$ cat src/rtl/dice_roll_ctrl.sv
// Dice roll sequencer: conditions the die-select buttons, spins a modulo-N BCD
// counter while the winning button is held and latches the result for display.
module dice_roll_ctrl #(
  parameter int DEBOUNCE_CYCLES = 20000,
  parameter int ANIM_CYCLES     = 500000
) (
  input  logic       clk,
  input  logic       rst_n,
  input  logic [6:0] btn_raw,
  input  logic       btn_pol,
  output logic [6:0] die_sel,
  output logic       rolling,
  output logic       result_valid,
  output logic [3:0] disp_tens,
  output logic [3:0] disp_ones,
  output logic       tens_blank,
  output logic       ones_blank
);

  localparam int DEB_W  = (DEBOUNCE_CYCLES > 1) ? $clog2(DEBOUNCE_CYCLES) : 1;
  localparam int ANIM_W = (ANIM_CYCLES > 1) ? $clog2(ANIM_CYCLES) : 1;
  localparam logic [DEB_W-1:0]  DEB_LAST  = DEB_W'(DEBOUNCE_CYCLES - 1);
  localparam logic [ANIM_W-1:0] ANIM_LAST = ANIM_W'(ANIM_CYCLES - 1);

  typedef enum logic [2:0] {IDLE, DEBOUNCE, ROLLING, RELEASE, SHOW} state_t;

  state_t            state;
  logic [6:0]        sync1;
  logic [6:0]        btn_s;
  logic [2:0]        winner;
  logic [2:0]        pick;
  logic              from_show;
  logic [DEB_W-1:0]  deb_cnt;
  logic [ANIM_W-1:0] anim_cnt;
  logic [3:0]        cnt_tens;
  logic [3:0]        cnt_ones;
  logic              cnt_hund;
  logic [3:0]        n_tens;
  logic [3:0]        n_ones;
  logic              at_max;
  logic [3:0]        nxt_tens;
  logic [3:0]        nxt_ones;
  logic              nxt_hund;
  logic              nxt_tens_blank;
  logic              win_btn;

  always_ff @(posedge clk or negedge rst_n) begin
    if (!rst_n) begin
      sync1 <= '0;
      btn_s <= '0;
    end else begin
      sync1 <= btn_raw ^ {7{~btn_pol}};
      btn_s <= sync1;
    end
  end

  // Lowest index wins, so scan from the top and let lower bits overwrite.
  always_comb begin
    pick = 3'd0;
    for (int i = 6; i >= 0; i--) begin
      if (btn_s[i]) pick = 3'(i);
    end
  end

  always_comb begin
    n_tens = 4'd0;
    n_ones = 4'd0;
    case (winner)
      3'd0:    n_ones = 4'd4;
      3'd1:    n_ones = 4'd6;
      3'd2:    n_ones = 4'd8;
      3'd3:    n_tens = 4'd1;
      3'd4:    begin n_tens = 4'd1; n_ones = 4'd2; end
      3'd5:    n_tens = 4'd2;
      default: begin n_tens = 4'd0; n_ones = 4'd0; end
    endcase
  end

  // d100 reaches its maximum only through the hundred flag.
  assign at_max  = (winner == 3'd6) ? cnt_hund
                 : (!cnt_hund && cnt_tens == n_tens && cnt_ones == n_ones);
  assign win_btn = btn_s[winner];

  always_comb begin
    nxt_tens = cnt_tens;
    nxt_ones = cnt_ones;
    nxt_hund = cnt_hund;
    if (at_max) begin
      nxt_tens = 4'd0;
      nxt_ones = 4'd1;
      nxt_hund = 1'b0;
    end else if (cnt_ones == 4'd9) begin
      nxt_ones = 4'd0;
      if (cnt_tens == 4'd9) begin
        nxt_tens = 4'd0;
        nxt_hund = 1'b1;
      end else begin
        nxt_tens = cnt_tens + 4'd1;
      end
    end else begin
      nxt_ones = cnt_ones + 4'd1;
    end
  end

  assign nxt_tens_blank = (nxt_tens == 4'd0) && !nxt_hund;

  always_ff @(posedge clk or negedge rst_n) begin
    if (!rst_n) begin
      state        <= IDLE;
      winner       <= 3'd0;
      from_show    <= 1'b0;
      deb_cnt      <= '0;
      anim_cnt     <= '0;
      cnt_tens     <= 4'd0;
      cnt_ones     <= 4'd0;
      cnt_hund     <= 1'b0;
      die_sel      <= 7'd0;
      rolling      <= 1'b0;
      result_valid <= 1'b0;
      disp_tens    <= 4'd0;
      disp_ones    <= 4'd0;
      tens_blank   <= 1'b1;
      ones_blank   <= 1'b1;
    end else begin
      // Counter and animation keep running through a release bounce.
      if (state == ROLLING || state == RELEASE) begin
        cnt_tens <= nxt_tens;
        cnt_ones <= nxt_ones;
        cnt_hund <= nxt_hund;
        if (anim_cnt == ANIM_LAST) begin
          anim_cnt   <= '0;
          disp_tens  <= nxt_tens;
          disp_ones  <= nxt_ones;
          tens_blank <= nxt_tens_blank;
        end else begin
          anim_cnt <= anim_cnt + 1'b1;
        end
      end

      case (state)
        IDLE, SHOW: begin
          if (|btn_s) begin
            state        <= DEBOUNCE;
            winner       <= pick;
            from_show    <= (state == SHOW);
            deb_cnt      <= '0;
            result_valid <= 1'b0;
          end
        end
        DEBOUNCE: begin
          if (win_btn) begin
            if (deb_cnt == DEB_LAST) begin
              state      <= ROLLING;
              rolling    <= 1'b1;
              die_sel    <= 7'd1 << winner;
              cnt_tens   <= 4'd0;
              cnt_ones   <= 4'd1;
              cnt_hund   <= 1'b0;
              anim_cnt   <= '0;
              disp_tens  <= 4'd0;
              disp_ones  <= 4'd1;
              tens_blank <= 1'b1;
              ones_blank <= 1'b0;
            end else begin
              deb_cnt <= deb_cnt + 1'b1;
            end
          end else begin
            state        <= from_show ? SHOW : IDLE;
            result_valid <= from_show;
          end
        end
        ROLLING: begin
          if (!win_btn) begin
            state   <= RELEASE;
            deb_cnt <= '0;
          end
        end
        RELEASE: begin
          if (win_btn) begin
            state <= ROLLING;
          end else if (deb_cnt == DEB_LAST) begin
            state        <= SHOW;
            rolling      <= 1'b0;
            result_valid <= 1'b1;
            disp_tens    <= nxt_tens;
            disp_ones    <= nxt_ones;
            tens_blank   <= nxt_tens_blank;
          end else begin
            deb_cnt <= deb_cnt + 1'b1;
          end
        end
        default: state <= IDLE;
      endcase
    end
  end

endmodule

$ cat config.mk
export PLATFORM = asap7
export DESIGN_NAME = dice_roll_ctrl
export DESIGN_NICKNAME = d
export VERILOG_FILES = /design/src/rtl/dice_roll_ctrl.sv
export SDC_FILE = /design/constraint.sdc
export NUM_CORES = 1
export LEC_CHECK = 0
export BUFFER_PORTS_ARGS = -buffer_cell BUFx2_ASAP7_75t_R
export CAP_MARGIN = 20
export CORE_MARGIN = 1
export CORE_UTILIZATION = 37
export CORNER = TC
export DETAILED_ROUTE_END_ITERATION = 8
export HOLD_SLACK_MARGIN = 5.0
export PLACE_DENSITY = 0.52
export SLEW_MARGIN = 20
export SYNTH_ARGS = -nofsm -noshare
export SYNTH_HDL_FRONTEND = slang
export SYNTH_SLANG_ARGS = --single-unit
$ cat constraint.sdc
# times in ps, capacitances in fF
create_clock -name clk -period 800 [get_ports clk]
set_input_delay 40 -clock clk [delete_from_list [all_inputs] [get_ports clk]]
set_output_delay 40 -clock clk [all_outputs]
set_load 5 [all_outputs]
Word level (Yosys, flattened, before mapping)
Index checks and enable logic that the tools add are counted.

Logic and storage cells: 152. Output and inout bits: 19. Register bits: 83.

$lt $le $gt $ge: 1. Equality and inequality tests: 25. Multiplexer cells: 81. Reduce and logical (&&, ||, !) cells: 21. Bitwise gates (word level): 2. Shift operators: 1. $add $sub $neg: 4.

Operators by type and width (count): 2-to-1 mux 4 bit (25); 2-to-1 mux 19 bit (5); 2-to-1 mux 15 bit (5); case mux 15 bit (4 select lines) (1); 2-to-1 mux 3 bit (14); 2-to-1 mux 1 bit (22); adder 19 x 1 -> 19 bit, second input constant (1); equality test 19 bit, second input constant (1); case mux 4 bit (2 select lines) (2); case mux 4 bit (4 select lines) (1); adder 15 x 1 -> 15 bit, second input constant (1); equality test 15 bit, second input constant (1); AND reduction 5 bit (3); equality test 3 x 2 -> 1 bit, second input constant (4); equality test 3 bit, second input constant (4); != test 2 bit, second input constant (6); case mux 3 bit (4 select lines) (1); adder 4 x 1 -> 4 bit, second input constant (2); equality test 4 bit (2); equality test 4 bit, second input constant (2); OR reduction 7 bit (1); << shifter 1 x 3 -> 7 bit, first input constant (1); XOR 7 bit (1); equality test 3 x 1 -> 1 bit, second input constant (2); 21 further kinds (27).

Depth between registers and ports, before layout
Gate-level depths: netlist (run 1).

Depth in word-level cells: 15. Depth in mapped cells: 9. Gate-level depth less buffers: 8.

Least setup slack after synthesis (run 1)
No wires, ideal clock.

Path kind: reg2reg. Start point: reg anim_cnt[3]. End point: reg anim_cnt[17]. Arrival time: 378.0 ps. Setup time: 18.8 ps. Buffers on the path: 1. Stages on the path, launching flop included: 9. Path slack: 403.2 ps. Path through: DFFASRHQNx1 -> OR3x1 -> OR5x1 -> OR3x1 -> OR5x1 -> BUFx3 -> OR4x1 -> XOR2x2 -> AND2x2.

Longest elaborated chain between the ends: 6.

RTL lines: from (decl) (line 34) `logic [ANIM_W-1:0] anim_cnt;`; from (signal assigned) (line 136) `anim_cnt <= anim_cnt + 1'b1;`; adder 19 x 1 -> 19 bit or equality test 19 bit (tied branches) (line 136, 130); 2-to-1 mux 19 bit (*) (line 130) `if (anim_cnt == ANIM_LAST) begin`; 2-to-1 mux 19 bit (*) (line 126) `if (state == ROLLING || state == RELEASE) begin`; 2-to-1 mux 19 bit (line 152) `if (deb_cnt == DEB_LAST) begin`; 2-to-1 mux 19 bit (line 151) `if (win_btn) begin`; 2-to-1 mux 19 bit (*) (line 140) `case (state)`.

Mark *: on every way between the ends. The rest lies on a longest branch, timed or not. A chain may end at the register's enable or synchronous reset.

Final worst setup path (run 1)
Start point: reg winner[0]. End point: reg deb_cnt[2].

Longest elaborated chain between the ends: 4.

RTL lines: from (decl) (line 30) `logic [2:0] winner;`; from (signal assigned) (line 144) `winner <= pick;`; binary-select mux 1 bit (select 3 bit) (*) (line 82) `assign win_btn = btn_s[winner];`; 2-to-1 mux 1 bit (not written as such) (*) (line 82); != test 2 bit (no source line); AND reduction 5 bit (no source line) (*); to (signal assigned) (line 165) `deb_cnt <= deb_cnt + 1'b1;`; to (signal assigned) (line 189) `deb_cnt <= deb_cnt + 1'b1;`; to (decl) (line 33) `logic [DEB_W-1:0] deb_cnt;`.

Mark *: on every way between the ends. The rest lies on a longest branch, timed or not. The select of a mux whose other input is x is not followed.

==> results.sh, run 1 <==
export IMPL_initial_core_util=0.378
export IMPL_drt_iter0_drc=164
export IMPL_yosys_area_top_type="DFFASRHQNx1"
export IMPL_wirelength_mm=1.33
export IMPL_crit_type="register to register"
export IMPL_placed_area_um2=76.6
export IMPL_tns_ps=0
export IMPL_rsz0062_at_grt="false"
export IMPL_synth_compound_area_frac=0.178
export IMPL_cpLargestDelayFamily="compound AO/OA/AOI/OAI gates"
export IMPL_synth_common_cells="DFFASRHQNx1, INVx1, AND3x1, AO21x1, OR3x1"
export IMPL_fillers=962
export IMPL_slew_headroom=0.308
export IMPL_drive_gt1_frac=0.222
export IMPL_port_buffers=28
export IMPL_synth_top_area_share=0.451
export IMPL_dp_hpwl_um=948
export IMPL_fmax_ghz=1.87
export IMPL_clkTransAtPathRegs_ps=25
export IMPL_critPathBufInv=2
export IMPL_dr_pass1_iters=4
export IMPL_clk_path_buf_depth=2
export IMPL_cts_resized=0
export IMPL_boundaryPins=29
export IMPL_ys_seq_area_frac=0.451
export IMPL_cp_arrival_ps=580
export IMPL_grt_pass1_wl_mm=2.16
export IMPL_slowest_stage="DFFASRHQNx1"
export IMPL_cellPowerDensity_mw_per_mm2=3920
export IMPL_synth_comb_area_leader="simple AND/OR/NAND/NOR gates"
export IMPL_track_usage=0.0672
export IMPL_dieArea_um2=247
export IMPL_cts_sinks=83
export IMPL_hold_depth=2
export IMPL_cts_root_buf="BUFx4"
export IMPL_worst_slew_pin_transition_ps=221
export IMPL_syn_cell_area_um2=69.8
export IMPL_synthDistinctLibCells=36
export IMPL_final_nets=613
export IMPL_yosys_warnings=1
export IMPL_vias=4896
export IMPL_ys_seq_elements=83
export IMPL_gp_congestion=0.573
export IMPL_whs_ps=14.6
export IMPL_crit_path_max_fanout=17
export IMPL_cts_htree_levels=3
export IMPL_wire_per_inst_um=1.87
export IMPL_p_total_uw=309
export IMPL_cts_buffers=9
export IMPL_fin_worst_skew_ps=4.34
export IMPL_startpoint_type="register"
export IMPL_cts_hold_buffers_added=7
export IMPL_drv_cap=0
export IMPL_cts_tree="built"
export IMPL_yosys_top_cells_area="DFFASRHQNx1, AND3x1, AO21x1, INVx1, OR3x1"
export IMPL_synthSimpleGateAreaFrac=0.242
export IMPL_rows=50
export IMPL_antenna_cells=0
export IMPL_worstPathCellList="INVx1 > AO21x1 > OA22x2 > AO33x2 > AOI211x1 > INVx2 > OA211x2 > AOI21x1"
export IMPL_status="complete, no violations"
export IMPL_die_x_um=15.7
export IMPL_synthFlopType="DFFASRHQNx1"
export IMPL_design_core_area_um2=184
export IMPL_crit_required_ps=847
export IMPL_fin_crit_ps=534
export IMPL_synth_most_common_cell="DFFASRHQNx1"
export IMPL_critPathCaptureType="register"
export IMPL_grt_pass1_vias=4513
export IMPL_async_flop_share=1.00
export IMPL_vias_per_cell=6.92
export IMPL_finalHoldViolCount=0
export IMPL_cp_depth=8
export IMPL_die_h_um=15.7
export IMPL_cts_post_setup_buffers_inserted=0
export IMPL_max_stage_delay_ps=109
export IMPL_reg2reg_depth=8
export IMPL_leakage_nw=55.9
export IMPL_drcViolationCount=0
export IMPL_syn_inst=497
export IMPL_area_growth_pct=12.9
export IMPL_irDropWorstVdd_v=0.00106
export IMPL_synth_xor_area_frac=0.0577
export IMPL_grt_max_degree=47
export IMPL_clkLatencyLatePin_ps=65
export IMPL_finalSetupViolCount=0
export IMPL_hold_class="input port to register"
export IMPL_synthAdderAreaFrac=0
export IMPL_slew_viol_final=0
export IMPL_final_area_um2=78.8
export IMPL_grt_ovfl_total=0
export IMPL_synth_avg_cell_area_um2=0.140
export IMPL_ant_nets=0
export IMPL_post_route_period_util=0.667
-- metrics by stage --
| stage | setup slack (ps) | util | instances |
|---|---|---|---|
| 2_1_floorplan | 403 | - | 579 |
| 3_3_place_gp | 282 | 0.415 | 684 |
| 3_5_place_dp | 270 | 0.415 | 684 |
| 4_1_cts | 269 | 0.427 | 707 |
| 5_1_grt | 245 | 0.427 | 708 |
| 6_report | 266 | 0.427 | 708 |
-- placed cells by master, fill, tap and decap left out, drive strengths merged --
cell	netlist	final
OA211	7	7
TIEHI	1	83
AO22	1	1
OAI21	18	18
XOR2	10	10
OAI22	2	2
AO221	2	2
OR3	28	28
OA21	18	18
OA22	1	1
INV	71	76
AOI22	2	2
AND5	3	3
AO33	1	1
XNOR2	15	15
OR4	19	19
OR5	6	6
AO21	38	38
AND4	16	16
NAND3	4	4
NOR2	15	15
BUF	24	48
AO211	1	1
AOI21	8	8
NOR3	2	2
OR2	5	5
AND3	38	38
AND2	23	23
DFFASRHQN	83	83
AO32	13	13
NAND2	20	20
AOI211	2	2
-- final cells by class --
class                           instances  area [um^2]  area share
Sequential cell                        83         31.5       0.399
Clock inverter                          5        0.452     0.00574
Inverter                               71         3.13      0.0398
Tap cell                              100         2.92      0.0370
Timing Repair Buffer                   37         2.71      0.0344
Multi-Input combinational cell        318         33.3       0.423
Tie cell                               83         3.63      0.0461
Clock buffer                           11         1.17      0.0148
-- layer usage --
layer,vias to the layer above,wire (um),global-route usage
M1,1858,-,-
M2,2802,555,0.156
M3,210,668,0.137
M4,26,77,0.0147
M5,0,26,0.0194
M6,0,0,0
M7,-,0,0
-- cell families after synthesis --
kind of cell	count (synthesis)
other	1
XOR/XNOR	25
flip-flops	83
buffers and inverters	95
AO/OA/AOI/OAI	114
AND/OR/NAND/NOR	179
-- flip-flops by register name (all words and copies together) (netlist names), 3 cells and up --
register / flops
anim_cnt: 19
btn_s: 7
cnt_ones: 4
cnt_tens: 4
deb_cnt: 15
die_sel: 7
disp_ones: 4
disp_tens: 4
state: 3
sync1: 7
winner: 3
-- final timing paths --
| check | startpoint | endpoint | slack (ps) |
|---|---|---|---|
| max | winner[0]$_DFFE_PN0P_ | deb_cnt[2]$_DFFE_PN0P_ | 266 |
| min | btn_pol | sync1[5]$_DFF_PN0_ | 15 |
| max reg2reg | winner[0]$_DFFE_PN0P_ | deb_cnt[2]$_DFFE_PN0P_ | 266 |
| min reg2reg | sync1[2]$_DFF_PN0_ | btn_s[2]$_DFF_PN0_ | 44 |
| max in group asynchronous | rst_n | tens_blank$_DFF_PN1_ | 616 |
| min in group asynchronous | rst_n | anim_cnt[12]$_DFF_PN0_ | 19 |
-- where the power goes --
group,internal [mW],switching [mW]
clock network,0.0290,0.0446
registers,0.0906,0.0191
logic,0.0504,0.0752
Note: power is estimated with default switching activity, not from simulation.
==> run 2: changes to the inputs <==
ABC_AREA = 1   (was unset)
PLACE_DENSITY = 0.54   (was 0.52)
clock period = 480 ps   (was 800 ps; I/O delays follow)
==> run 2 against run 1 <==
  * Via count increased by 4.4%
  * Combinational power increased to 3.1 times the previous value
  * Total power increased by 150%
  * Cell count increased by 17%
  * Synthesized cell count increased by 15%
==> results.sh, run 2 <==
export IMPL_status="complete, no violations"
export IMPL_grt_pass1_wl_mm=2.29
export IMPL_cts_buffers=9
export IMPL_slowest_stage="DFFASRHQNx1"
export IMPL_drive_gt1_frac=0.223
export IMPL_wirelength_mm=1.37
export IMPL_irDropWorstVdd_v=0.00287
export IMPL_grt_ovfl_total=0
export IMPL_syn_inst=574
export IMPL_tns_ps=0
export IMPL_p_total_uw=758
export IMPL_dp_hpwl_mm=1.03
export IMPL_crit_type="register to register"
export IMPL_ys_seq_elements=83
export IMPL_die_x_um=16.4
export IMPL_clkTransAtPathRegs_ps=25
export IMPL_worstPathCellList="INVx1 > AND3x1 > OR3x1 > AND2x2 > AOI21x1 > BUFx3 > NAND2x1 > AOI21x1 > NAND2x2 > BUFx3 > NAND2x1 > OAI21x1"
export IMPL_cts_htree_levels=3
export IMPL_finalSetupViolCount=0
export IMPL_max_stage_delay_ps=91
export IMPL_post_place_ws_ps=61.2
export IMPL_rows=53
export IMPL_critPathBufInv=3
export IMPL_clk_path_buf_depth=2
export IMPL_hold_class="input port to register"
export IMPL_ant_nets=0
export IMPL_port_buffers=28
export IMPL_vias_per_cell=6.17
export IMPL_rsz0062_at_grt="false"
export IMPL_top_regs="anim_cnt x19, deb_cnt x15"
export IMPL_die_h_um=16.4
export IMPL_ys_seq_area_frac=0.409
export IMPL_syn_cell_area_um2=77.0
export IMPL_clkLatencyLatePin_ps=66
export IMPL_fmax_ghz=2.39
export IMPL_yosys_top_cells_area="DFFASRHQNx1, NAND2x1, INVx1, NOR2x1, OAI21x1"
export IMPL_yosys_warnings=1
export IMPL_timing_reg2reg_setup_slack_ps=62
export IMPL_dieArea_um2=270
export IMPL_antenna_cells=0
export IMPL_regMostFlops="anim_cnt"
export IMPL_slew_viol_final=0
export IMPL_synthFlopType="DFFASRHQNx1"
export IMPL_largest_reg_flops=19
export IMPL_grt_pass1_vias=4839
export IMPL_boundaryPins=29
export IMPL_grt_max_degree=58
export IMPL_fillers=1074
export IMPL_dr_pass1_iters=3
export IMPL_drcViolationCount=0
export IMPL_cts_post_setup_buffers_inserted=0
export IMPL_vias=5112
export IMPL_post_route_period_util=0.871
export IMPL_startpoint_type="register"
export IMPL_design_core_area_um2=206
export IMPL_synth_avg_cell_area_um2=0.134
export IMPL_layout_cells_most_common_list="INVx1, DFFASRHQNx1, TIEHIx1"
export IMPL_drt_iter0_drc=86
export IMPL_leakage_nw=64.6
export IMPL_worst_slew_pin_transition_ps=123
export IMPL_final_nets=727
export IMPL_synth_most_common_cell="INVx1"
export IMPL_critPathCaptureType="register"
export IMPL_synth_top_area_share=0.409
export IMPL_cts_root_buf="BUFx4"
export IMPL_area_growth_pct=15.3
export IMPL_wire_per_inst_um=1.65
export IMPL_synthDistinctLibCells=35
export IMPL_final_common_cell="INVx1"
export IMPL_cp_arrival_ps=465
export IMPL_crit_path_max_fanout=11
export IMPL_initial_core_util=0.375
export IMPL_async_flop_share=1.00
export IMPL_fin_crit_ps=418
export IMPL_fin_worst_skew_ps=5.83
export IMPL_cpLargestDelayFamily="simple AND/OR/NAND/NOR gates"
export IMPL_yosys_area_top_type="DFFASRHQNx1"
export IMPL_synth_common_cells="INVx1, DFFASRHQNx1, NAND2x1, NOR2x1, AND3x1"
export IMPL_cts_tree="built"
export IMPL_finalHoldViolCount=0
export IMPL_gp_congestion=0.594
export IMPL_cellPowerDensity_mw_per_mm2=8540
export IMPL_track_usage=0.0660
export IMPL_slew_headroom=0.615
export IMPL_setup_slack_ps=61.9
export IMPL_crit_required_ps=527
export IMPL_drv_cap=0
export IMPL_cts_sinks=83
-- run 2: cell count changes in the layout (fill, tap and decap cells not counted), sizes merged, moves of 14 or more --
| cell | change |
|---|---|
| AOI21 | +16 |
| BUF | +31 |
| INV | +35 |
| NAND2 | +48 |
| NOR2 | +37 |
| OR3 | -20 |
| OR4 | -14 |
-- run 2: what timing repair did --
action                                  CTS  global route
endpoints found under the setup margin    0             0
hold endpoints to repair                 33             0
resized for setup                         0             0
hold buffers                             26             0
-- run 2: area by class of cell --
type / count / area [um^2] / share of cell area
flip-flops and latches: 83 / 31.5 / 0.354
inverters: 110 / 4.87 / 0.0549
repair buffers: 64 / 4.93 / 0.0555
clock buffers: 15 / 2.08 / 0.0235
clock inverters: 1 / 0.0875 / 0.000985
tie cells: 83 / 3.63 / 0.0409
well taps: 106 / 3.09 / 0.0348
multi-input cells: 366 / 38.6 / 0.435
-- run 2: logic make-up (layout without fill, tap and decap cells) --
group / count (synthesis) / in the layout / synth area share
other: 1 / 83 / 0.000568
and+or+nand+nor: 226 / 226 / 0.287
xor gates and xnor gates: 26 / 26 / 0.0541
DFF: 83 / 83 / 0.409
buffers and inverters: 124 / 190 / 0.0894
AOI/OAI and AO/OA: 114 / 114 / 0.160
-- run 2: through the flow --
step / util / hold WS [ps] / std cells / instance area [um^2]
after floorplan: - / -2.67 / 656 / 80.6
after global placement: 0.412 / 47.1 / 786 / 84.7
after detailed placement: 0.412 / 47.5 / 786 / 84.7
after CTS: 0.432 / 12.0 / 828 / 88.8
after global routing: 0.432 / 11.3 / 828 / 88.8
final: 0.432 / 15.4 / 828 / 88.8
-- run 2: where the power goes --
group | switching, mW | internal [mW] | total (mW)
Combinational | 0.246 | 0.141 | 0.387
Clock | 0.0704 | 0.0833 | 0.154
Sequential | 0.0343 | 0.183 | 0.217
-- run 2: worst paths after layout --
path | from | end | cells past startpoint
min in group asynchronous | rst_n | ones_blank$_DFFE_PN1P_ | 5
max in group asynchronous | rst_n | disp_tens[2]$_DFF_PN0_ | 5
hold / removal | btn_pol | sync1[5]$_DFF_PN0_ | 3
hold reg to reg | sync1[1]$_DFF_PN0_ | btn_s[1]$_DFF_PN0_ | 1
setup reg to reg | winner[1]$_DFFE_PN0P_ | deb_cnt[10]$_DFFE_PN0P_ | 12
setup / recovery | winner[1]$_DFFE_PN0P_ | deb_cnt[10]$_DFFE_PN0P_ | 12
-- run 2: metal layers --
metal  wire length [um]  track usage  vias up
M4                   85       0.0186       22
M5                   21       0.0150        0
M6                    0            0        0
M1                    -            -     2037
M3                  673        0.131      183
M7                    0            0        -
M2                  583        0.158     2870
-- run 2: tightest hold or removal path, stage by stage --
cell	delay [ps]
BUFx2	26
XNOR2x2	29
BUFx2	18
==> run 3: changes to the inputs <==
PLACE_DENSITY = 0.52   (was 0.54)
clock period = 510 ps   (was 480 ps; I/O delays follow)
==> run 3 against run 2 <==
  * Final area decreased by 0.97%
  * Non-clock buffer count decreased by 4
  * Via count increased by 2.1%
  * First-iteration DRC count increased by 30%
  * Clock power decreased by 21%
  * Die area unchanged
  * Critical endpoint unchanged
==> results.sh, run 3 (same netlist as run 2, synthesis figures left out) <==
export IMPL_rows=53
export IMPL_antenna_cells=0
export IMPL_hold_class="input port to register"
export IMPL_worstPathCellList="INVx2 > AND3x1 > OR3x1 > AND2x2 > AOI21x1 > NOR2x1 > INVx1 > AOI21x1 > NAND2x2 > BUFx6f > NAND2x1 > OAI21x1"
export IMPL_grt_max_degree=54
export IMPL_clkTransAtPathRegs_ps=26
export IMPL_cts_tree="built"
export IMPL_design_core_area_um2=206
export IMPL_finalHoldViolCount=0
export IMPL_cpLargestDelayFamily="simple AND/OR/NAND/NOR gates"
export IMPL_cts_sinks=83
export IMPL_gp_congestion=0.586
export IMPL_hold_depth=3
export IMPL_wire_per_inst_um=1.72
export IMPL_layout_cells_most_common_list="INVx1, DFFASRHQNx1, TIEHIx1"
export IMPL_finalSetupViolCount=0
export IMPL_cts_htree_levels=3
export IMPL_wirelength_mm=1.42
export IMPL_vias_per_cell=6.33
export IMPL_dp_hpwl_mm=1.06
export IMPL_final_nets=723
export IMPL_critPathBufInv=3
export IMPL_ant_nets=0
export IMPL_crit_path_max_fanout=30
export IMPL_startpoint_type="register"
export IMPL_slew_viol_final=0
export IMPL_track_usage=0.0675
export IMPL_area_growth_pct=14.2
export IMPL_largest_reg_flops=19
export IMPL_crit_start="winner[0]$_DFFE_PN0P_"
export IMPL_cellPowerDensity_mw_per_mm2=7780
export IMPL_cpMostUsedCell="AOI21x1"
export IMPL_endpoint="deb_cnt[10]$_DFFE_PN0P_"
export IMPL_dr_pass1_iters=3
export IMPL_final_common_cell="INVx1"
export IMPL_grt_pass1_vias=4866
export IMPL_slowest_stage="DFFASRHQNx1"
export IMPL_cp_depth=12
export IMPL_fmax_ghz=2.26
export IMPL_fin_crit_ps=443
export IMPL_rsz0062_at_grt="false"
export IMPL_reg2reg_depth=12
export IMPL_slew_headroom=0.391
export IMPL_clkLatencyLatePin_ps=66
export IMPL_irDropWorstVdd_v=0.00309
export IMPL_crit_type="register to register"
export IMPL_boundaryPins=29
export IMPL_timing_reg2reg_setup_slack_ps=67
export IMPL_die_h_um=16.4
export IMPL_dieArea_um2=270
export IMPL_cp_arrival_ps=489
export IMPL_post_route_period_util=0.868
export IMPL_placed_area_um2=84.3
export IMPL_leakage_nw=63.3
export IMPL_die_x_um=16.4
export IMPL_r2r_end="deb_cnt[10]$_DFFE_PN0P_"
export IMPL_crit_required_ps=556
export IMPL_grt_ovfl_total=0
export IMPL_drv_cap=0
export IMPL_max_stage_delay_ps=113
export IMPL_clk_path_buf_depth=2
export IMPL_vias=5220
export IMPL_cts_root_buf="BUFx4"
export IMPL_worst_slew_pin_transition_ps=195
export IMPL_drt_iter0_drc=112
export IMPL_drive_gt1_frac=0.219
export IMPL_status="complete, no violations"
export IMPL_cts_resized=0
export IMPL_critPathCaptureType="register"
export IMPL_fin_worst_skew_ps=5.04
export IMPL_drcViolationCount=0
export IMPL_regMostFlops="anim_cnt"
export IMPL_cts_buffers=9
export IMPL_initial_core_util=0.375
export IMPL_final_area_um2=87.9
export IMPL_r2r_start="winner[0]$_DFFE_PN0P_"
export IMPL_top_regs="anim_cnt x19, deb_cnt x15"
export IMPL_tns_ps=0
export IMPL_grt_pass1_wl_mm=2.34
export IMPL_port_buffers=28
==> run 3: cell types whose count changed in the layout (fill, tap and decap cells not counted) <==
cell,before,now
BUFx10,4,1
BUFx8,2,1
INVx3,0,3
INVx4,1,0
INVx5,0,2
BUFx3,8,5
BUFx6f,2,1
==> run 3: repair_timing <==
item,CTS,global route
hold endpoints to repair,35,0
setup buffers,0,0
hold buffers,26,0
==> run 3: worst min path at each step <==
stage | from | to
6_report | btn_pol | sync1[5]$_DFF_PN0_
3_5_place_dp | sync1[5]$_DFF_PN0_ | btn_s[5]$_DFF_PN0_
2_1_floorplan | rst_n | ones_blank$_DFFE_PN1P_
3_3_place_gp | sync1[2]$_DFF_PN0_ | btn_s[2]$_DFF_PN0_
4_1_cts | btn_pol | sync1[5]$_DFF_PN0_
5_1_grt | btn_pol | sync1[5]$_DFF_PN0_
==> run 3: per-stage QoR <==
step	std cells	hold slack, ps	setup slack, ps	power, mW	utilization
after detailed placement	782	47.0	76.3	0.563	0.410
after CTS	824	13.8	76.7	0.689	0.428
after global placement	782	47.0	83.5	0.559	0.410
after global routing	824	11.8	52.6	0.716	0.428
after floorplan	656	-1.17	147	0.555	-
final	824	15.9	67.3	0.684	0.428
==> run 3: cell type report <==
cell class	instances	area (um^2)
tie	83	3.63
tap	106	3.09
timing repair buffer	60	4.52
fill	1076	118
inverter	110	4.87
multi-input combinational	366	38.6
clock inverter	5	0.423
clock buffer	11	1.30
sequential	83	31.5
==> run 3: power breakdown <==
group | switching (mW) | internal [mW]
Combinational | 0.227 | 0.126
Clock | 0.0709 | 0.0514
Sequential | 0.0368 | 0.172
Total | 0.334 | 0.349
==> run 3: routing by layer <==
metal | vias up | GRT usage | wire [um]
M5 | 0 | 0.0169 | 26
M2 | 2950 | 0.160 | 605
M7 | - | 0 | 0
M1 | 2029 | - | -
M6 | 0 | 0 | 0
M3 | 216 | 0.137 | 693
M4 | 25 | 0.0152 | 93
==> run 3: worst min-delay path: stages <==
cell	delay, ps
BUFx2	26
XNOR2x2	29
BUFx2	18
